[src/rtl/arb_pkg.sv]
// Shared types and address helpers for the arbitrator bus initiator.
package arb_pkg;

  localparam logic [31:0] SLV_BASE = 32'hFFEF_0200;
  localparam logic [31:0] SLV_MASK = 32'hFFEF_FF00;

  typedef struct packed {
    logic        rw;
    logic [3:0]  slave;
    logic [1:0]  word;
    logic [31:0] wdata;
  } arb_cmd_t;

  typedef enum logic [1:0] {
    IDLE,
    REQ,
    XFER,
    GAP
  } mst_state_t;

  function automatic logic [31:0] slv_addr(input logic [3:0] slave, input logic [1:0] word);
    return SLV_BASE | ({28'd0, slave} << 12) | ({30'd0, word} << 4);
  endfunction

endpackage

[src/rtl/arb_cmd_fifo.sv]
// Command FIFO; pointers carry an extra wrap bit to separate full from empty.
module arb_cmd_fifo #(
  parameter int unsigned DEPTH = 4,
  parameter type         T     = arb_pkg::arb_cmd_t
) (
  input  logic clk,
  input  logic rst,
  input  logic push,
  input  T     din,
  input  logic pop,
  output T     dout,
  output logic full,
  output logic empty
);
  localparam int unsigned AW = $clog2(DEPTH);

  T           mem [DEPTH];
  logic [AW:0] wptr, rptr;

  assign empty = (wptr == rptr);
  assign full  = (wptr[AW] != rptr[AW]) && (wptr[AW-1:0] == rptr[AW-1:0]);
  assign dout  = mem[rptr[AW-1:0]];

  always_ff @(posedge clk or negedge rst) begin
    if (!rst) begin
      wptr <= '0;
      rptr <= '0;
    end else begin
      if (push && !full) wptr <= wptr + 1'b1;
      if (pop && !empty) rptr <= rptr + 1'b1;
    end
  end

  always_ff @(posedge clk) begin
    if (push && !full) mem[wptr[AW-1:0]] <= din;
  end

endmodule

[src/rtl/arb_bus_master.sv]
// Bus initiator: queues commands, requests the bus, performs one single-beat
// transfer per grant and reports read data or a grant timeout.
module arb_bus_master
  import arb_pkg::*;
#(
  parameter int unsigned FIFO_DEPTH  = 4,
  parameter int unsigned GNT_TIMEOUT = 15
) (
  input  logic        clk,
  input  logic        rst,
  input  logic        cmd_valid,
  output logic        cmd_ready,
  input  logic        cmd_rw,
  input  logic [3:0]  cmd_slave,
  input  logic [1:0]  cmd_word,
  input  logic [31:0] cmd_wdata,
  output logic        req,
  input  logic        grant,
  output logic [31:0] addr,
  output logic        RW,
  output logic [31:0] DataToSlave,
  input  logic [31:0] DataFromSlave,
  output logic        rsp_valid,
  output logic [31:0] rsp_rdata,
  output logic        rsp_err
);
  mst_state_t  state, state_d;
  arb_cmd_t    cmd_in, head;
  logic        fifo_full, fifo_empty, push, pop;
  logic [7:0]  wcnt, wcnt_d;
  logic        req_d, rw_d, rsp_valid_d, rsp_err_d;
  logic [31:0] addr_d, wdata_d, rsp_rdata_d;

  assign cmd_in    = '{rw: cmd_rw, slave: cmd_slave, word: cmd_word, wdata: cmd_wdata};
  assign cmd_ready = !fifo_full;
  assign push      = cmd_valid && cmd_ready;

  arb_cmd_fifo #(
    .DEPTH (FIFO_DEPTH),
    .T     (arb_cmd_t)
  ) u_fifo (
    .clk   (clk),
    .rst   (rst),
    .push  (push),
    .din   (cmd_in),
    .pop   (pop),
    .dout  (head),
    .full  (fifo_full),
    .empty (fifo_empty)
  );

  // addr/RW/DataToSlave double as the holding register for the command in flight
  always_comb begin
    state_d     = state;
    wcnt_d      = wcnt;
    req_d       = req;
    addr_d      = addr;
    rw_d        = RW;
    wdata_d     = DataToSlave;
    rsp_valid_d = 1'b0;
    rsp_rdata_d = '0;
    rsp_err_d   = 1'b0;
    pop         = 1'b0;
    unique case (state)
      IDLE: begin
        if (!fifo_empty) begin
          pop     = 1'b1;
          req_d   = 1'b1;
          addr_d  = slv_addr(head.slave, head.word);
          rw_d    = head.rw;
          wdata_d = head.wdata;
          wcnt_d  = '0;
          state_d = REQ;
        end
      end
      REQ: begin
        if (grant) begin
          req_d       = 1'b0;
          rsp_valid_d = 1'b1;
          rsp_rdata_d = RW ? '0 : DataFromSlave;
          state_d     = XFER;
        end else if (({24'd0, wcnt} + 32'd1) >= GNT_TIMEOUT) begin
          req_d       = 1'b0;
          rsp_valid_d = 1'b1;
          rsp_err_d   = 1'b1;
          state_d     = XFER;
        end else begin
          wcnt_d = wcnt + 8'd1;
        end
      end
      XFER: begin
        rw_d    = 1'b0;
        wdata_d = '0;
        state_d = GAP;
      end
      GAP: begin
        state_d = IDLE;
      end
      default: state_d = IDLE;
    endcase
  end

  always_ff @(posedge clk or negedge rst) begin
    if (!rst) begin
      state       <= IDLE;
      wcnt        <= '0;
      req         <= 1'b0;
      addr        <= '0;
      RW          <= 1'b0;
      DataToSlave <= '0;
      rsp_valid   <= 1'b0;
      rsp_rdata   <= '0;
      rsp_err     <= 1'b0;
    end else begin
      state       <= state_d;
      wcnt        <= wcnt_d;
      req         <= req_d;
      addr        <= addr_d;
      RW          <= rw_d;
      DataToSlave <= wdata_d;
      rsp_valid   <= rsp_valid_d;
      rsp_rdata   <= rsp_rdata_d;
      rsp_err     <= rsp_err_d;
    end
  end

endmodule

[config.mk]
export PLATFORM = asap7
export DESIGN_NAME = arb_bus_master
export DESIGN_NICKNAME = d
export VERILOG_FILES = /design/src/rtl/arb_pkg.sv /design/src/rtl/arb_cmd_fifo.sv /design/src/rtl/arb_bus_master.sv
export SDC_FILE = /design/constraint.sdc
export NUM_CORES = 1
export LEC_CHECK = 0
export BUFFER_PORTS_ARGS = -buffer_cell BUFx2_ASAP7_75t_R
export CAP_MARGIN = 30
export CORE_MARGIN = 2
export CORE_UTILIZATION = 50
export CORNER = TC
export DETAILED_ROUTE_END_ITERATION = 7
export HOLD_SLACK_MARGIN = 12.0
export PLACE_DENSITY = 0.72
export SETUP_SLACK_MARGIN = 50.0
export SYNTH_ARGS = -nofsm -noshare
export SYNTH_HDL_FRONTEND = slang
export SYNTH_HIERARCHICAL = 1
export SYNTH_MINIMUM_KEEP_SIZE = 0
export SYNTH_SLANG_ARGS = --single-unit
[constraint.sdc]
# times in ps, capacitances in fF
create_clock -name clk -period 480 [get_ports clk]
set_input_delay 48 -clock clk [delete_from_list [all_inputs] [get_ports clk]]
set_output_delay 48 -clock clk [all_outputs]
set_load 2 [all_outputs]
[asap7_excerpts/config.mk]
# From asap7/config.mk (excerpt)
# The design's config.mk overrides what is set with ?=.
export DONT_USE_CELLS          = *x1p*_ASAP7* *xp*_ASAP7*
export DONT_USE_CELLS          += SDF* ICG*
export PLACE_DENSITY ?= 0.60
export MIN_ROUTING_LAYER       ?= M2
export MIN_CLK_ROUTING_LAYER   ?= M4
export MAX_ROUTING_LAYER       ?= M7
[asap7_excerpts/tech.lef]
# From asap7/lef/asap7_tech_1x_201209.lef (excerpt)
LAYER M1
  TYPE ROUTING ;
  DIRECTION VERTICAL ;
  PITCH 0.036 ;
  WIDTH 0.018 ;
END M1
LAYER M2
  TYPE ROUTING ;
  DIRECTION HORIZONTAL ;
  WIDTH 0.018 ;
  PITCH 0.045 0.036 ;
END M2
LAYER M3
  TYPE ROUTING ;
  DIRECTION VERTICAL ;
  PITCH 0.036 ;
  WIDTH 0.018 ;
END M3
LAYER M4
  TYPE ROUTING ;
  DIRECTION HORIZONTAL ;
  PITCH 0.048 ;
  WIDTH 0.024 ;
END M4
LAYER M5
  TYPE ROUTING ;
  DIRECTION VERTICAL ;
  PITCH 0.048 ;
  WIDTH 0.024 ;
END M5
LAYER M6
  TYPE ROUTING ;
  DIRECTION HORIZONTAL ;
  PITCH 0.064 ;
  WIDTH 0.032 ;
END M6
LAYER M7
  TYPE ROUTING ;
  DIRECTION VERTICAL ;
  PITCH 0.064 ;
  WIDTH 0.032 ;
  TYPE ROUTING ;
  DIRECTION VERTICAL ;
END M7
# From asap7/lef/asap7sc7p5t_28_R_1x_220121a.lef (excerpt)
SITE asap7sc7p5t
  CLASS CORE ;
  SIZE 0.054 BY 0.270 ;
END asap7sc7p5t
[asap7_excerpts/setRC.tcl]
# From asap7/setRC.tcl (excerpt)
# kohm/um and fF/um, for estimates until the routed wires are extracted.
set_layer_rc -layer M2 -resistance 4.62311E-02 -capacitance 1.84542E-01
set_layer_rc -layer M3 -resistance 3.63251E-02 -capacitance 1.53955E-01
set_layer_rc -layer M4 -resistance 2.03083E-02 -capacitance 1.89434E-01
set_layer_rc -layer M5 -resistance 1.93005E-02 -capacitance 1.71593E-01
set_layer_rc -layer M6 -resistance 1.18619E-02 -capacitance 1.76146E-01
set_layer_rc -layer M7 -resistance 1.25311E-02 -capacitance 1.47030E-01
set_wire_rc -signal -resistance 3.23151E-02 -capacitance 1.73323E-01
set_wire_rc -clock -resistance 5.13971E-02 -capacitance 1.44549E-01
[asap7_excerpts/cells.lib]
/* Parts of the Liberty data used for synthesis and timing (excerpt, values as in the source).
   Cells: for some kinds of gate, the type with the most instances after synthesis of the first run.
   It also covers part of the worst setup path after layout of the first run. Delay tables are given
   for some arcs of that path, cut to the rows and columns near its slews and loads. Where several
   tables fit an arc's edges, the slowest sets its delay; tables that set no delay on this path are
   left out. Further tables are examples, with their first few index points only. Units and nominal
   conditions, the same in each file, are given once. Other cells, attributes and tables are
   omitted. */
/* asap7/lib/NLDM/asap7sc7p5t_AO_RVT_TT_nldm_211120.lib.gz */
library (asap7sc7p5t_AO_RVT_TT_nldm_211120) {
  delay_model : table_lookup;
  capacitive_load_unit (1,ff);
  leakage_power_unit : "1pW";
  time_unit : "1ps";
  voltage_unit : "1V";
  nom_temperature : 25;
  nom_voltage : 0.7;
  operating_conditions (PVT_0P7V_25C) {
    process : 1;
    temperature : 25;
    voltage : 0.7;
  }
  lu_table_template (delay_template_7x7_x1) {
    variable_1 : input_net_transition;
    variable_2 : total_output_net_capacitance;
  }
  power_lut_template (power_template_7x7_x1) {
    variable_1 : input_transition_time;
    variable_2 : total_output_net_capacitance;
  }
  cell (AO21x1_ASAP7_75t_R) {
    area : 0.08748;
    leakage_power () {
      value : 121.333;
    }
    pin (Y) {
      direction : output;
      function : "(A1 * A2) + (B)";
      max_capacitance : 46.08;
      internal_power () {
        related_pin : "B";
        when : "(!A1 * !A2)";
        rise_power (power_template_7x7_x1) {
          index_1 ("5, 10");
          index_2 ("0.72, 1.44");
          values ( \
            "0.101072, 0.105126", \
            "0.096912, 0.100737" \
          );
        }
      }
    }
    pin (A1) {
      direction : input;
      capacitance : 0.556025;
      rise_capacitance : 0.556025;
      fall_capacitance : 0.547479;
    }
    pin (A2) {
      direction : input;
      capacitance : 0.57002;
      rise_capacitance : 0.57002;
      fall_capacitance : 0.56961;
    }
    pin (B) {
      direction : input;
      capacitance : 0.570737;
      rise_capacitance : 0.56451;
      fall_capacitance : 0.570737;
    }
  }
  cell (AO21x2_ASAP7_75t_R) {
    area : 0.10206;
    pin (Y) {
      direction : output;
      function : "(A1 * A2) + (B)";
      max_capacitance : 92.16;
      timing () {
        related_pin : "B";
        timing_sense : positive_unate;
        timing_type : combinational;
        when : "(!A1 * A2)";
        cell_fall (delay_template_7x7_x1) {
          index_1 ("5, 10, 20");
          index_2 ("1.44, 2.88, 5.76");
          values ( \
            "25.3696, 28.8538, 34.6081", \
            "26.6295, 30.1124, 35.8648", \
            "29.1894, 32.6963, 38.4512" \
          );
        }
      }
    }
    pin (A1) {
      direction : input;
      capacitance : 0.556339;
      rise_capacitance : 0.556339;
      fall_capacitance : 0.548766;
    }
    pin (A2) {
      direction : input;
      capacitance : 0.5718;
      rise_capacitance : 0.5718;
      fall_capacitance : 0.571398;
    }
    pin (B) {
      direction : input;
      capacitance : 0.572446;
      rise_capacitance : 0.565206;
      fall_capacitance : 0.572446;
    }
  }
}
/* asap7/lib/NLDM/asap7sc7p5t_INVBUF_RVT_TT_nldm_220122.lib.gz */
library (asap7sc7p5t_INVBUF_RVT_TT_nldm_211120) {
  lu_table_template (delay_template_7x7_x1) {
    variable_1 : input_net_transition;
    variable_2 : total_output_net_capacitance;
  }
  cell (BUFx10_ASAP7_75t_R) {
    area : 0.20412;
    pin (Y) {
      direction : output;
      function : "A";
      max_capacitance : 368.64;
      timing () {
        related_pin : "A";
        timing_sense : positive_unate;
        timing_type : combinational;
        cell_fall (delay_template_7x7_x1) {
          index_1 ("20, 40, 80, 160");
          index_2 ("46.08, 92.16, 184.32");
          values ( \
            "43.5095, 59.3371, 90.3602", \
            "50.4936, 66.3514, 97.2964", \
            "61.8474, 77.7196, 108.656", \
            "77.7016, 93.6286, 124.613" \
          );
        }
      }
    }
    pin (A) {
      direction : input;
      capacitance : 1.20694;
      rise_capacitance : 1.20694;
      fall_capacitance : 1.20673;
    }
  }
  cell (INVx1_ASAP7_75t_R) {
    area : 0.04374;
    leakage_power () {
      value : 51.1588;
    }
    pin (Y) {
      direction : output;
      function : "!A";
      max_capacitance : 46.08;
      timing () {
        related_pin : "A";
        timing_sense : negative_unate;
        timing_type : combinational;
        cell_rise (delay_template_7x7_x1) {
          index_1 ("10, 20");
          index_2 ("0.72, 1.44");
          values ( \
            "8.69936, 11.6159", \
            "11.5932, 15.2686" \
          );
        }
      }
    }
    pin (A) {
      direction : input;
      capacitance : 0.619928;
      rise_capacitance : 0.619928;
      fall_capacitance : 0.619647;
    }
  }
}
/* asap7/lib/NLDM/asap7sc7p5t_OA_RVT_TT_nldm_211120.lib.gz */
library (asap7sc7p5t_OA_RVT_TT_nldm_211120) {
  lu_table_template (delay_template_7x7_x1) {
    variable_1 : input_net_transition;
    variable_2 : total_output_net_capacitance;
  }
  cell (OA31x2_ASAP7_75t_R) {
    area : 0.2187;
    pin (Y) {
      direction : output;
      function : "(A1 * B1) + (A2 * B1) + (A3 * B1)";
      max_capacitance : 92.16;
      timing () {
        related_pin : "B1";
        timing_sense : positive_unate;
        timing_type : combinational;
        when : "(A1 * !A2 * !A3)";
        cell_fall (delay_template_7x7_x1) {
          index_1 ("10, 20");
          index_2 ("11.52, 23.04, 46.08");
          values ( \
            "49.4156, 68.7913, 106.415", \
            "53.1991, 72.5896, 110.209" \
          );
        }
      }
    }
    pin (A1) {
      direction : input;
      capacitance : 0.881756;
      rise_capacitance : 0.865563;
      fall_capacitance : 0.881756;
    }
    pin (A2) {
      direction : input;
      capacitance : 0.886317;
      rise_capacitance : 0.871746;
      fall_capacitance : 0.886317;
    }
    pin (A3) {
      direction : input;
      capacitance : 1.06364;
      rise_capacitance : 1.06364;
      fall_capacitance : 1.06217;
    }
    pin (B1) {
      direction : input;
      capacitance : 0.5018;
      rise_capacitance : 0.5018;
      fall_capacitance : 0.494049;
    }
  }
}
/* asap7/lib/NLDM/asap7sc7p5t_SEQ_RVT_TT_nldm_220123.lib */
library (asap7sc7p5t_SEQ_RVT_TT_nldm_220123) {
  lu_table_template (delay_template_7x7) {
    variable_1 : input_net_transition;
    variable_2 : total_output_net_capacitance;
  }
  power_lut_template (passive_power_template_7x1) {
    variable_1 : input_transition_time;
  }
  cell (DFFASRHQNx1_ASAP7_75t_R) {
    area : 0.37908;
    pin (QN) {
      direction : output;
      function : "IQN";
      max_capacitance : 46.08;
      timing () {
        related_pin : "CLK";
        timing_sense : non_unate;
        timing_type : rising_edge;
        cell_fall (delay_template_7x7) {
          index_1 ("10, 20");
          index_2 ("2.88, 5.76");
          values ( \
            "68.9454, 82.3745", \
            "72.3062, 85.7377" \
          );
        }
      }
    }
    pin (CLK) {
      direction : input;
      capacitance : 0.462899;
      rise_capacitance : 0.462899;
      fall_capacitance : 0.461096;
    }
    pin (D) {
      direction : input;
      capacitance : 0.561679;
      rise_capacitance : 0.561679;
      fall_capacitance : 0.558755;
    }
    pin (RESETN) {
      direction : input;
      capacitance : 0.73979;
      rise_capacitance : 0.73979;
      fall_capacitance : 0.737324;
    }
    pin (SETN) {
      direction : input;
      capacitance : 1.07945;
      rise_capacitance : 1.07724;
      fall_capacitance : 1.07945;
    }
    ff (IQN,IQNN) {
      clear : "!SETN";
      clocked_on : "CLK";
      next_state : "!D";
      preset : "!RESETN";
    }
  }
  cell (DFFHQNx1_ASAP7_75t_R) {
    area : 0.2916;
    leakage_power () {
      value : 229.737;
    }
    pin (QN) {
      direction : output;
      function : "IQN";
      max_capacitance : 46.08;
    }
    pin (CLK) {
      direction : input;
      capacitance : 0.474736;
      rise_capacitance : 0.474467;
      fall_capacitance : 0.474736;
      internal_power () {
        when : "(!D * !QN)";
        fall_power (passive_power_template_7x1) {
          index_1 ("5, 10");
          values ( \
            "0.573837, 0.570405" \
          );
        }
      }
    }
    pin (D) {
      direction : input;
      capacitance : 0.558822;
      rise_capacitance : 0.558822;
      fall_capacitance : 0.555706;
    }
    ff (IQN,IQNN) {
      clocked_on : "CLK";
      next_state : "!D";
    }
  }
}
/* asap7/lib/NLDM/asap7sc7p5t_SIMPLE_RVT_TT_nldm_211120.lib.gz */
library (asap7sc7p5t_SIMPLE_RVT_TT_nldm_211120) {
  lu_table_template (delay_template_7x7_x1) {
    variable_1 : input_net_transition;
    variable_2 : total_output_net_capacitance;
  }
  cell (AND3x1_ASAP7_75t_R) {
    area : 0.08748;
    pin (Y) {
      direction : output;
      function : "(A * B * C)";
      max_capacitance : 46.08;
      timing () {
        related_pin : "B";
        timing_sense : positive_unate;
        timing_type : combinational;
        cell_fall (delay_template_7x7_x1) {
          index_1 ("80, 160");
          index_2 ("0.72, 1.44");
          values ( \
            "31.8246, 34.7575", \
            "41.0039, 44.2734" \
          );
        }
      }
    }
    pin (A) {
      direction : input;
      capacitance : 0.589755;
      rise_capacitance : 0.589102;
      fall_capacitance : 0.589755;
    }
    pin (B) {
      direction : input;
      capacitance : 0.553015;
      rise_capacitance : 0.553015;
      fall_capacitance : 0.541101;
    }
    pin (C) {
      direction : input;
      capacitance : 0.55229;
      rise_capacitance : 0.55229;
      fall_capacitance : 0.539277;
    }
  }
  cell (XOR2x1_ASAP7_75t_R) {
    area : 0.17496;
    pin (Y) {
      direction : output;
      function : "(A * !B) + (!A * B)";
      max_capacitance : 46.08;
      timing () {
        related_pin : "B";
        timing_sense : positive_unate;
        timing_type : combinational;
        when : "!A";
        cell_fall (delay_template_7x7_x1) {
          index_1 ("20, 40, 80, 160");
          index_2 ("2.88, 5.76, 11.52");
          values ( \
            "32.0501, 37.5974, 47.5734", \
            "37.9781, 43.6017, 53.596", \
            "47.0368, 52.8648, 63.0857", \
            "59.697, 65.7902, 75.9115" \
          );
        }
      }
    }
    pin (A) {
      direction : input;
      capacitance : 1.519;
      rise_capacitance : 1.519;
      fall_capacitance : 1.50278;
    }
    pin (B) {
      direction : input;
      capacitance : 1.52258;
      rise_capacitance : 1.52258;
      fall_capacitance : 1.4808;
    }
  }
}
=== Cells and area after synthesis of the first run, for the excerpt's cell types ===
{| class="wikitable"
|+ Cells by type
! library cell !! number !! area of all instances (um^2)
|-
| INVx1 || 207 || 9.054
|-
| AO21x1 || 189 || 16.534
|-
| DFFHQNx1 || 156 || 45.490
|-
| AND3x1 || 123 || 10.760
|-
| DFFASRHQNx1 || 91 || 34.496
|-
| AO21x2 || 20 || 2.041
|-
| OA31x2 || 2 || 0.437
|-
| XOR2x1 || 1 || 0.175
|-
| types not in the excerpt (28) || 433 || 41.159
|-
| total || 1222 || 160.147
|}

=== Cell delays on the worst setup path of the routed design of the first run ===
Extracted parasitics: loads include the wires, and delays are computed at the effective capacitance, not at the whole load.

* Path type: register to register
* Launch clock arrival: 98.2 ps

{| class="wikitable"
|+ Arcs
! library cell !! arc !! edges !! input wire delay (ps) !! slew at the input (ps) !! fanout !! output load (fF) !! cell delay (ps)
|-
| DFFASRHQNx1 || CLK -> QN || rise -> fall || 0.0 || 16.3 || 5 || 4.34 || 77.7
|-
| XOR2x1 || B -> Y || fall -> fall || 0.3 || 49.6 || 3 || 3.12 || 40.5
|-
| OR3x2 || C -> Y || fall -> fall || 0.3 || 33.8 || 2 || 1.39 || 40.7
|-
| INVx1 || A -> Y || fall -> rise || 0.0 || 14.1 || 2 || 1.36 || 12.7
|-
| INVx1 || A -> Y || rise -> fall || 0.1 || 15.9 || 2 || 1.39 || 11.8
|-
| AND2x2 || B -> Y || fall -> fall || 0.1 || 13.4 || 4 || 2.81 || 24.8
|-
| OA31x2 || B1 -> Y || fall -> fall || 0.2 || 14.7 || 19 || 18.91 || 61.9
|-
| BUFx10 || A -> Y || fall -> fall || 1.7 || 76.2 || 66 || 50.85 || 52.9
|-
| AND3x1 || B -> Y || fall -> fall || 33.4 || 112.6 || 1 || 0.70 || 35.5
|-
| AO21x2 || B -> Y || fall -> fall || 0.1 || 10.8 || 1 || 0.73 || 25.1
|}

* Arrival time: 518.1 ps
* Required time: 572.8 ps
* Setup slack: 54.7 ps

==> summary.md, run 1 <==
| Metric | Value |
|---|---|
| Status | completed |
| Slew Limit Fails | 0 |
| Top cell type's share of synthesized area | between 20% and 30% |
| Worst-path clk slew | 16 ps |
| F_max | ~2400 MHz |
| Nets | 1,724 |
| Main flop type after synthesis | DFFHQNx1 |
| Register bit total from synthesis | roughly 250 |
| Die W | between 20 and 25 um |
| DR WL/cell | between 2 and 2.5 um |
| Clock Tree Root | BUFx4 |
| Slowest cell on crit path | DFFASRHQNx1 |
| Syn_area_per_cell | approximately 0.13 sq um |
| Most common cell in the netlist | INVx1 |
| Die height | 21.9 um |
| Synth top area cells | DFFHQNx1, DFFASRHQNx1, AO21x1, AND3x1, INVx1 |
| Via-to-Cell Ratio | about 6.6 |
| Final WL | roughly 3.7 mm |
| Tcrit/Tclk final | 88.6% |
| Area grow syn2layout | 23.4% |
| Min Tclk post-route | between 400 and 500 ps |
| Global router's overall resource usage | slightly below 9% |
| Reg2Reg Launch Point | u_fifo/wptr[0]$_DFFE_PN0P_ |
| Worst skew pair latency | 99 ps |
| Number of global-route vias before repair | around 11,000 |
| Post-synth top cells | INVx1, AO21x1, DFFHQNx1 |
| Post-synthesis instance total | between 1,000 and 1,500 |
| Register area share after synthesis | 49.9% |
| WS Path Type | reg -> reg |
| Buf+Inv Stages, Crit Path | 3 |
| H-tree depth | 1 |
| Core box area | 313 sq um |
| I/O Pins | ~180 |
| DP Worst Slack | between 40 and 50 ps |
| Cell leakage power | between 150 and 200 nW |
| CTS tree | done |
| Initial DRC count | 294 |
| Row cnt | 65 |
| Worst Setup SP | u_fifo/wptr[0]$_DFFE_PN0P_ |
| Setup WS post-layout | between 50 and 60 ps |
| Setup TNS | 0 ps |
| Largest net degree at the start of global routing | 160 |
| Remaining DRCs | 0 |
| Cell variety after synth | 36 |
| Critical path, cell by cell | XOR2x1, OR3x2, INVx1, INVx1, AND2x2, OA31x2, BUFx10, AND3x1, AO21x2 |
| Relative slew slack | roughly a fifth |
| Final hold slack | about 18 ps |
| Crit path required time | between 500 and 600 ps |
| CP Max Fanout | 66 |
| CP top delay family | simple AND/OR/NAND/NOR gates |
| Most frequent CP cell | INVx1 |
| Fin Clk Skew | 7.18 ps |
| YS warnings | 33 |
| Netlist Area Pre-Place | around 160 sq um |
| Antenna viol nets, final | 0 |
| Critical path arrival | a little over 500 ps |
| CTS Buf Count | 29 |
| Initial Util | roughly half |
| Synth area leader | DFFHQNx1 |
| CP endpoint kind | flip-flop |
| Worst ir drop on vdd | just under 8 mV |
| CP Launch Type | flip-flop |
| Hold Fails Final Rpt | 0 |
| Share of cells above drive strength 1 | roughly 37% |
| Finish-stage setup viols | 0 |
| Final Non-Filler Cells | about 1,800 |
| DR pass1 iterations | 4 |
| HPWL Detailed | 2.19 mm |
| Port Buffers | ~170 |
| Ant. Diodes | 0 |
| Via count | around 12,000 |
| Total power density per cell area | between 15,000 and 20,000 mW/mm^2 |
| GRT overflow | 0 |
| Asr flop ratio synth | a little under two fifths |
| Sink Count | roughly 250 |
| Max stage delay on crit path | around 80 ps |
| Worst hold-check path type | in -> reg |
| Global-route wire length before repair | between 5 and 6 mm |
| Worst hold start | DataFromSlave[25] |
| MaxCap Viol Count | 0 |
| Die area | 479 sq um |
| Routability cong. | 0.540 |
| Tightest Pin Transition | ~250 ps |
| Placed cell count | between 1,500 and 2,000 |
| CTS max path bufs | 3 |
| Unrepaired setup endpoints after global routing | no |
[per-stage QoR]
step	utilization, %	cell area, sq um	power (mW)
after global placement	55.3	173	2.63
after detailed placement	55.3	173	2.65
after CTS	62.9	197	3.23
after global routing	63.2	198	3.37
final	63.2	198	3.26
after floorplan	-	164	2.48
[power by group]
group          total (mW)  internal (mW)  switching, mW
combinational        1.61          0.790          0.817
clock               0.500          0.284          0.216
sequential           1.15           1.02          0.132
total                3.26           2.09           1.16
[final cells by class]
class / instances / area [sq um]
flip-flops and latches: 247 / 80.0
multi-input cells: 653 / 62.1
tie cells: 101 / 4.42
fillers: 1656 / 115
clock buffers: 53 / 7.55
inverters: 207 / 9.07
well taps: 130 / 3.79
repair buffers: 410 / 30.7
[worst paths after layout]
path,end,slack (ps),depth (start not counted)
hold reg to reg,wcnt[4]$_DFFE_PN0P_,58,1
setup / recovery,u_fifo/mem[1][37]$_DFFE_PP_,55,9
hold / removal,rsp_rdata[25]$_DFF_PN0_,18,5
min in group asynchronous,addr[30]$_DFFE_PN0P_,29,6
max in group asynchronous,DataToSlave[15]$_DFFE_PN0P_,398,6
setup reg to reg,u_fifo/mem[1][37]$_DFFE_PP_,55,9
[routing by layer]
layer  vias to the layer above  global-route usage (%)  wire [um]
M1                        4698                       -          -
M2                        6384                    20.1       1370
M3                         724                    19.1       1840
M4                         160                    1.68        336
M5                           0                    1.91        125
M6                           0                       0          0
M7                           -                       0          0
[sequential cells by signal (all words and copies together), names as in the netlist]
name,cells
rsp_valid,1
req,1
rsp_err,1
RW,1
state,2
wcnt,8
addr,7
rsp_rdata,32
u_fifo/wptr,3
u_fifo/mem,156
DataToSlave,32
u_fifo/rptr,3
[placed cells by master (no fill, tap or decap), drive strengths merged, types with 6 or more instances in the layout]
master	count
AND2	38
AND3	123
AO21	209
AO32	33
BUF	463
DFFASRHQN	91
DFFHQN	156
INV	207
NAND2	86
NOR2	52
OA21	42
OA211	40
TIEHI	91
TIELO	10
XNOR2	6
[worst reg2reg max path: cells and delay by family (launching register included)]
family / cells / stage delay [ps]
flops: 1 / 78
xor+xnor: 1 / 41
compound gates: 2 / 87
simple gates: 3 / 135
buf+inv: 3 / 79
[cells by family (layout without fill, tap and decap cells)]
logic type / count (synthesis) / count (layout) / share of synthesized area (%)
AND/OR/NAND/NOR: 309 / 311 / 17.2
flip-flops: 247 / 247 / 49.9
XOR/XNOR: 10 / 10 / 1.01
AO/OA/AOI/OAI: 332 / 332 / 20.4
other: 3 / 101 / 0.0819
buffers and inverters: 321 / 670 / 11.4
[timing repair]
action,4_1_cts,5_1_grt
pin swaps,2,2
hold endpoints to repair,252,8
hold buffers,221,3
setup buffers,0,3
cloned,0,2
endpoints found under the setup margin,19,101
(Power assumes the default switching activity.)
==> run 2, diff against run 1 <==
- BUFFER_PORTS_ARGS: -buffer_cell BUFx2_ASAP7_75t_R -> -buffer_cell BUFx4_ASAP7_75t_R
==> run 2 against run 1 <==
Cell count decreased by 1.4%; clock skew grew 1.4 ps; combinational power is essentially flat; core utilization rose by 0.66 points; non-clock buffer count shrank 25; final area is 1.0% higher; total power shrank 1.9%; global-route usage is 0.066 points higher; worst setup slack better by 1.6 ps; routed wire length shrank 0.19%; maximum frequency rose by 0.38%; largest cell class unchanged.
==> summary.md, run 2 (same netlist as run 1, synthesis figures left out) <==
| Metric | Value |
|---|---|
| Final instance area | 200 sq um (+1.0%) |
| Worst-path clk slew | 16 ps (about the same) |
| Worst hold-check path type | in -> reg |
| Worst ir drop on vdd | 7.95 mV (+3.0%) |
| Setup TNS | 0 ps (unchanged) |
| Initial Util | 51.2% (unchanged) |
| Antenna viol nets, final | 0 (unchanged) |
| I/O Pins | 176 (unchanged) |
| Routability cong. | 0.538 (-0.46%) |
| Hold Fails Final Rpt | 0 (unchanged) |
| Finish-stage setup viols | 0 (unchanged) |
| Clock Tree Root | BUFx4 |
| Die W | 21.9 um (unchanged) |
| Port Buffers | 165 (unchanged) |
| Final WL | 3.67 mm (-0.19%) |
| Die area | 479 sq um (unchanged) |
| CTS max path bufs | 3 (unchanged) |
| Final hold slack | 16.1 ps (-2.04 ps) |
| CP Max Fanout | 74 (+12%) |
| Setup WS post-layout | 56.3 ps (+1.60 ps) |
| Die height | 21.9 um (unchanged) |
| MaxCap Viol Count | 0 (unchanged) |
| Fin util | 63.9% (+0.66 points) |
| Total power density per cell area | 16,000 mW/mm^2 (-2.9%) |
| Placed cell count | 1,518 (-0.066%) |
| Commonest cells after routing, fill and taps aside | BUFx2, INVx1, AO21x1, BUFx4, DFFHQNx1 |
| Comb power frac | 49.5% (+0.2 points) |
| Unrepaired setup endpoints after global routing | no |
| Tcrit/Tclk final | 88.3% (-0.33 points) |
| Critical path, cell by cell | XNOR2x2, OR3x2, INVx1, INVx1, AND2x2, OA31x2, BUFx6f, AO21x1, AND2x2 |
| Sink Count | 247 (unchanged) |
| HPWL Detailed | 2.18 mm (-0.26%) |
| H-tree depth | 1 (unchanged) |
| Switch Pwr | 1.14 mW (-2.1%) |
| Row cnt | 65 (unchanged) |
| F_max | 2360 MHz (+0.38%) |
| Slowest cell on crit path | DFFASRHQNx1 |
| Placed Area | 178 sq um (+2.7%) |
| Number of global-route vias before repair | 10,900 (-1.3%) |
| Crit path required time | 574 ps (about the same) |
| CTS Buf Count | 29 (unchanged) |
| Via-to-Cell Ratio | 6.66 (+0.30%) |
| GRT overflow | 0 (unchanged) |
| Via count | 11,800 (-1.1%) |
| Fin Clk Skew | 8.56 ps (+1.38 ps) |
| DR WL/cell | 2.06 um (+1.2%) |
| CTS resizes | 0 |
| Nets | 1,699 (-1.5%) |
| Worst skew pair latency | 100 ps (about the same) |
| Total power | 3.20 mW (-1.9%) |
| Max reg flops | 156 (unchanged) |
| Ant. Diodes | 0 (unchanged) |
| CP endpoint kind | flip-flop |
| Sw Share | 35.7% (-0.10 points) |
| Critical path arrival | 517 ps (about the same) |
| Global-route wire length before repair | 5.70 mm (+0.58%) |
| Pint | 2.06 mW (-1.7%) |
| Slew Limit Fails | 0 (unchanged) |
| Max stage delay on crit path | 73 ps (-5 ps) |
| Global router's overall resource usage | 8.92% (+0.066 points) |
| Sequential fraction of design power | 35.9% (+0.6 points) |
| Share of cells above drive strength 1 | 36.1% (-1.3 points) |
| CTS tree | done |
| Area grow syn2layout | 24.7% |
| WS Path Type | reg -> reg |
| Final Non-Filler Cells | 1,776 (-1.4%) |
| Relative slew slack | 25.8% (+5.0 points) |
| DR pass1 iterations | 4 (unchanged) |
| Most common cell after layout, fill and taps aside | BUFx2 |
| Tightest Pin Transition | 237 ps (-15.9 ps) |
| DP Worst Slack | 63.6 ps (+17.9 ps) |
| Min Tclk post-route | 424 ps (-1.60 ps) |
| Remaining DRCs | 0 (unchanged) |
| Cell leakage power | 163 nW (+5.1%) |
| Largest net degree at the start of global routing | 159 (-0.63%) |
| Status | completed |
| CP Launch Type | flip-flop |
| Core box area | 313 sq um (unchanged) |
| Clock share of power | 14.6% (-0.8 points) |
| Initial DRC count | 274 (-6.8%) |
[run 2: power groups by stage]
stage | sequential, mW | combinational, mW | clock [mW]
2_1_floorplan | 1.15 | 1.33 | 0
3_3_place_gp | 1.17 | 1.50 | 0
3_5_place_dp | 1.17 | 1.51 | 0
4_1_cts | 1.15 | 1.57 | 0.469
5_1_grt | 1.16 | 1.66 | 0.489
6_report | 1.15 | 1.58 | 0.466
[run 2: worst paths after layout]
path,slack (ps),start,cells past startpoint,to
setup / recovery,56,u_fifo/rptr[2]$_DFFE_PN0P_,9,u_fifo/wptr[1]$_DFFE_PN0P_
hold / removal,16,cmd_slave[2],4,u_fifo/mem[0][36]$_DFFE_PP_
setup reg to reg,56,u_fifo/rptr[2]$_DFFE_PN0P_,9,u_fifo/wptr[1]$_DFFE_PN0P_
hold reg to reg,59,wcnt[5]$_DFFE_PN0P_,1,wcnt[5]$_DFFE_PN0P_
max in group asynchronous,346,rst,5,req$_DFFE_PN0P_
min in group asynchronous,16,rst,4,addr[12]$_DFFE_PN0P_
[run 2: critical path: cells and delay by family, from the launching register on]
family,cells,cell delay [ps]
and+or+nand+nor,3,81
xor gates and xnor gates,1,49
buffers and inverters,3,66
AOI/OAI and AO/OA,2,97
DFF,1,73
[run 2: final cells by class]
type	count	area, sq um
fillers	1597	113
flip-flops and latches	247	80.0
multi-input cells	653	62.0
repair buffers	385	33.5
inverters	207	9.07
clock buffers	50	6.78
tie cells	101	4.42
well taps	130	3.79
clock inverters	3	0.131
[run 2: routing by layer]
| layer | track usage, % | up-vias | part of all wire, % | wire [um] |
|---|---|---|---|---|
| M1 | - | 4649 | - | - |
| M2 | 20.2 | 6307 | 37 | 1370 |
| M7 | 0 | - | 0 | 0 |
| M6 | 0 | 0 | 0 | 0 |
| M5 | 2.26 | 0 | 4.0 | 146 |
| M4 | 1.50 | 166 | 8.6 | 314 |
| M3 | 19.1 | 713 | 50 | 1830 |
[run 2: what timing repair did]
item                                    CTS  global route
hold buffers                            189            13
endpoints found under the setup margin    0            23
endpoints found under the hold margin   281            18
setup buffers                             0             1
==> run 3, diff against run 2 <==
- CELL_PAD_IN_SITES_DETAIL_PLACEMENT: unset -> 1
- CELL_PAD_IN_SITES_GLOBAL_PLACEMENT: unset -> 2
- CORE_MARGIN: 2 -> unset
- CORE_UTILIZATION: 50 -> 38
- PLACE_DENSITY: 0.72 -> unset
- PLACE_DENSITY_LB_ADDON: unset -> 0.1
==> run 3 against run 2 <==
Critical path depth increased by 2; sequential power about the same; global-route usage increased by 0.56 points; non-clock buffer count increased by 26; die area increased by 5.9%; worst setup slack improved by 15 ps.
==> summary.md, run 3 (same netlist as run 1, synthesis figures left out) <==
| Metric | Value |
|---|---|
| I/O Pins | 176 (unchanged) |
| Worst skew pair latency | 105 ps (+5 ps) |
| WS Path Type | reg -> reg |
| Initial Util | 38.6% (-13 points) |
| Die height | 22.5 um (+2.9%) |
| Max reg flops | 156 (unchanged) |
| Reg2Reg Launch Point | u_fifo/wptr[1]$_DFFE_PN0P_ |
| Fin Clk Skew | 8.53 ps (-0.0232 ps) |
| Relative slew slack | 46.4% (+21 points) |
| Total power | 3.30 mW (+3.4%) |
| CP top delay family | buffers and inverters |
| Placed cell count | 1,544 (+1.7%) |
| Number of global-route vias before repair | 11,800 (+7.9%) |
| Via count | 12,100 (+2.0%) |
| Final WL | 4.02 mm (+9.7%) |
| MaxCap Viol Count | 0 (unchanged) |
| Cells on worst reg2reg path | 11 (+2) |
| Nets | 1,725 (+1.5%) |
| Final Non-Filler Cells | 1,825 (+2.8%) |
| Switch Pwr | 1.18 mW (+3.6%) |
| Sink Count | 247 (unchanged) |
| Finish-stage setup viols | 0 (unchanged) |
| Initial DRC count | 201 (-27%) |
| Worst Setup SP | u_fifo/wptr[1]$_DFFE_PN0P_ |
| DP Worst Slack | 75.0 ps (+11.4 ps) |
| Comb power frac | 49.7% (+0.2 points) |
| Area grow syn2layout | 26.8% |
| Remaining DRCs | 0 (unchanged) |
| Critical path, cell by cell | XOR2x2, OR3x2, INVx1, INVx1, AND2x2, AND3x1, OA31x2, BUFx3, NOR2x1, AO21x1, BUFx2 |
| CP endpoint kind | flip-flop |
| CP endpoint | u_fifo/mem[0][18]$_DFFE_PP_ |
| Slew Limit Fails | 0 (unchanged) |
| Sequential fraction of design power | 35.0% (-0.9 points) |
| Die W | 22.5 um (+2.9%) |
| Largest net degree at the start of global routing | 160 (+0.63%) |
| Unrepaired setup endpoints after global routing | no |
| GRT overflow | 0 (unchanged) |
| Clock share of power | 15.3% (+0.7 points) |
| Min Tclk post-route | 409 ps (-14.6 ps) |
| Setup Fix Bufs, Post-CTS | 0 (unchanged) |
| Routability cong. | 0.549 (+2.0%) |
| Total power density per cell area | 16,300 mW/mm^2 (+1.7%) |
| CTS Buf Count | 31 (+6.9%) |
| R2R Path End | u_fifo/mem[0][18]$_DFFE_PP_ |
| Global router's overall resource usage | 9.48% (+0.56 points) |
| Slowest cell on crit path | DFFASRHQNx1 |
| Tightest Pin Transition | 171 ps (-66.0 ps) |
| Setup TNS | 0 ps (unchanged) |
| Commonest cells after routing, fill and taps aside | BUFx2, INVx1, AO21x1, BUFx4, DFFHQNx1 |
| DR WL/cell | 2.20 um (+6.7%) |
| Worst ir drop on vdd | 6.74 mV (-15%) |
| Share of cells above drive strength 1 | 37.5% (+1.3 points) |
| Critical path arrival | 507 ps (-10 ps) |
| Via-to-Cell Ratio | 6.62 (-0.70%) |
| H-tree depth | 1 (unchanged) |
| CTS max path bufs | 3 (unchanged) |
| Global-route wire length before repair | 6.22 mm (+9.0%) |
| Critical Path Stages | 11 (+2) |
| Worst-path clk slew | 17 ps (about the same) |
| Ant. Diodes | 0 (unchanged) |
| Crit path required time | 578 ps (+5 ps) |
| CP Max Fanout | 40 (-46%) |
| Port Buffers | 165 (unchanged) |
| Reg-to-reg slack, setup | 71 ps (+15 ps) |
| CTS tree | done |
| Die area | 508 sq um (+5.9%) |
| Hold Fails Final Rpt | 0 (unchanged) |
| Antenna viol nets, final | 0 (unchanged) |
| Core box area | 414 sq um (+33%) |
| Row cnt | 75 (+15%) |
| Most frequent CP cell | INVx1 |
| CP Launch Type | flip-flop |
| Pint | 2.12 mW (+3.3%) |
| Status | completed |
| Sw Share | 35.7% (+0.076 points) |
| Worst hold-check path type | in -> reg |
| Tcrit/Tclk final | 85.2% (-3.0 points) |
| Clock Tree Root | BUFx4 |
| Final instance area | 203 sq um (+1.7%) |
| Max stage delay on crit path | 80 ps (+7 ps) |
| F_max | 2440 MHz (+3.6%) |
| HPWL Detailed | 2.33 mm (+6.4%) |
| DR pass1 iterations | 3 (-1) |
| Setup WS post-layout | 70.9 ps (+14.6 ps) |
| Most common cell after layout, fill and taps aside | BUFx2 |
| Cell leakage power | 166 nW (+2.2%) |
| Placed Area | 179 sq um (+0.69%) |
| Buf+Inv Stages, Crit Path | 4 (+1) |
[run 3: changes by cell type in the layout (fill, tap and decap cells not counted)]
| cell | delta |
|---|---|
| BUFx4 | +3 |
| NAND2x1 | -2 |
| BUFx8 | +3 |
| BUFx3 | +4 |
| BUFx6f | +1 |
| INVx3 | +1 |
| BUFx2 | +18 |
| BUFx12f | +1 |
| BUFx4f | +4 |
| BUFx10 | -2 |
| INVx1 | -2 |
[run 3: worst min path at each step]
stage / startpoint / slack [ps] / to / cells after the start
detailed placement: wcnt[6]$_DFFE_PN0P_ / 59 / wcnt[6]$_DFFE_PN0P_ / 1
finish: DataFromSlave[4] / 21 / rsp_rdata[4]$_DFF_PN0_ / 5
global placement: wcnt[4]$_DFFE_PN0P_ / 59 / wcnt[4]$_DFFE_PN0P_ / 1
global route: DataFromSlave[4] / 12 / rsp_rdata[4]$_DFF_PN0_ / 5
CTS: DataFromSlave[31] / 14 / rsp_rdata[31]$_DFF_PN0_ / 5
floorplan: rst / 27 / DataToSlave[0]$_DFFE_PN0P_ / 0
[run 3: power by group through the flow]
stage / registers, mW / logic, mW / clock network [mW]
after CTS: 1.16 / 1.65 / 0.514
after global routing: 1.17 / 1.73 / 0.536
after global placement: 1.17 / 1.53 / 0
final: 1.16 / 1.64 / 0.505
after detailed placement: 1.17 / 1.54 / 0
after floorplan: 1.15 / 1.33 / 0
[run 3: final cells by class]
class | count | area, sq um
Timing Repair Buffer | 411 | 35.7
Tap cell | 150 | 4.37
Clock inverter | 2 | 0.117
Inverter | 207 | 9.07
Fill cell | 2882 | 211
Multi-Input combinational cell | 651 | 61.8
Tie cell | 101 | 4.42
Sequential cell | 247 | 80.0
Clock buffer | 56 | 7.55
[run 3: layer usage]
layer  GRT usage [%]  vias to the layer above  routed length (um)
M1                 -                     4701                   -
M2              22.3                     6755                1700
M3              19.6                      483                1950
M4              2.04                      137                 254
M5              2.07                        0                 118
M6                 0                        0                   0
M7                 0                        -                   0
[run 3: repair_timing]
action	4_1_cts	5_1_grt
hold endpoints to repair	249	2
endpoints found under the setup margin	0	7
hold buffers	221	2
[run 3: worst min-delay path: stages]
cell,delay [ps]
BUFx2,15
BUFx4,24
BUFx2,18
AND2x2,19
BUFx2,17
[run 3: stage by stage]
stage / hold WS [ps] / utilization (%)
after CTS: 14.3 / 49.0
after detailed placement: 58.9 / 43.2
final: 21.1 / 49.0
after floorplan: 26.8 / -
after global routing: 12.0 / 49.0
after global placement: 59.2 / 43.2
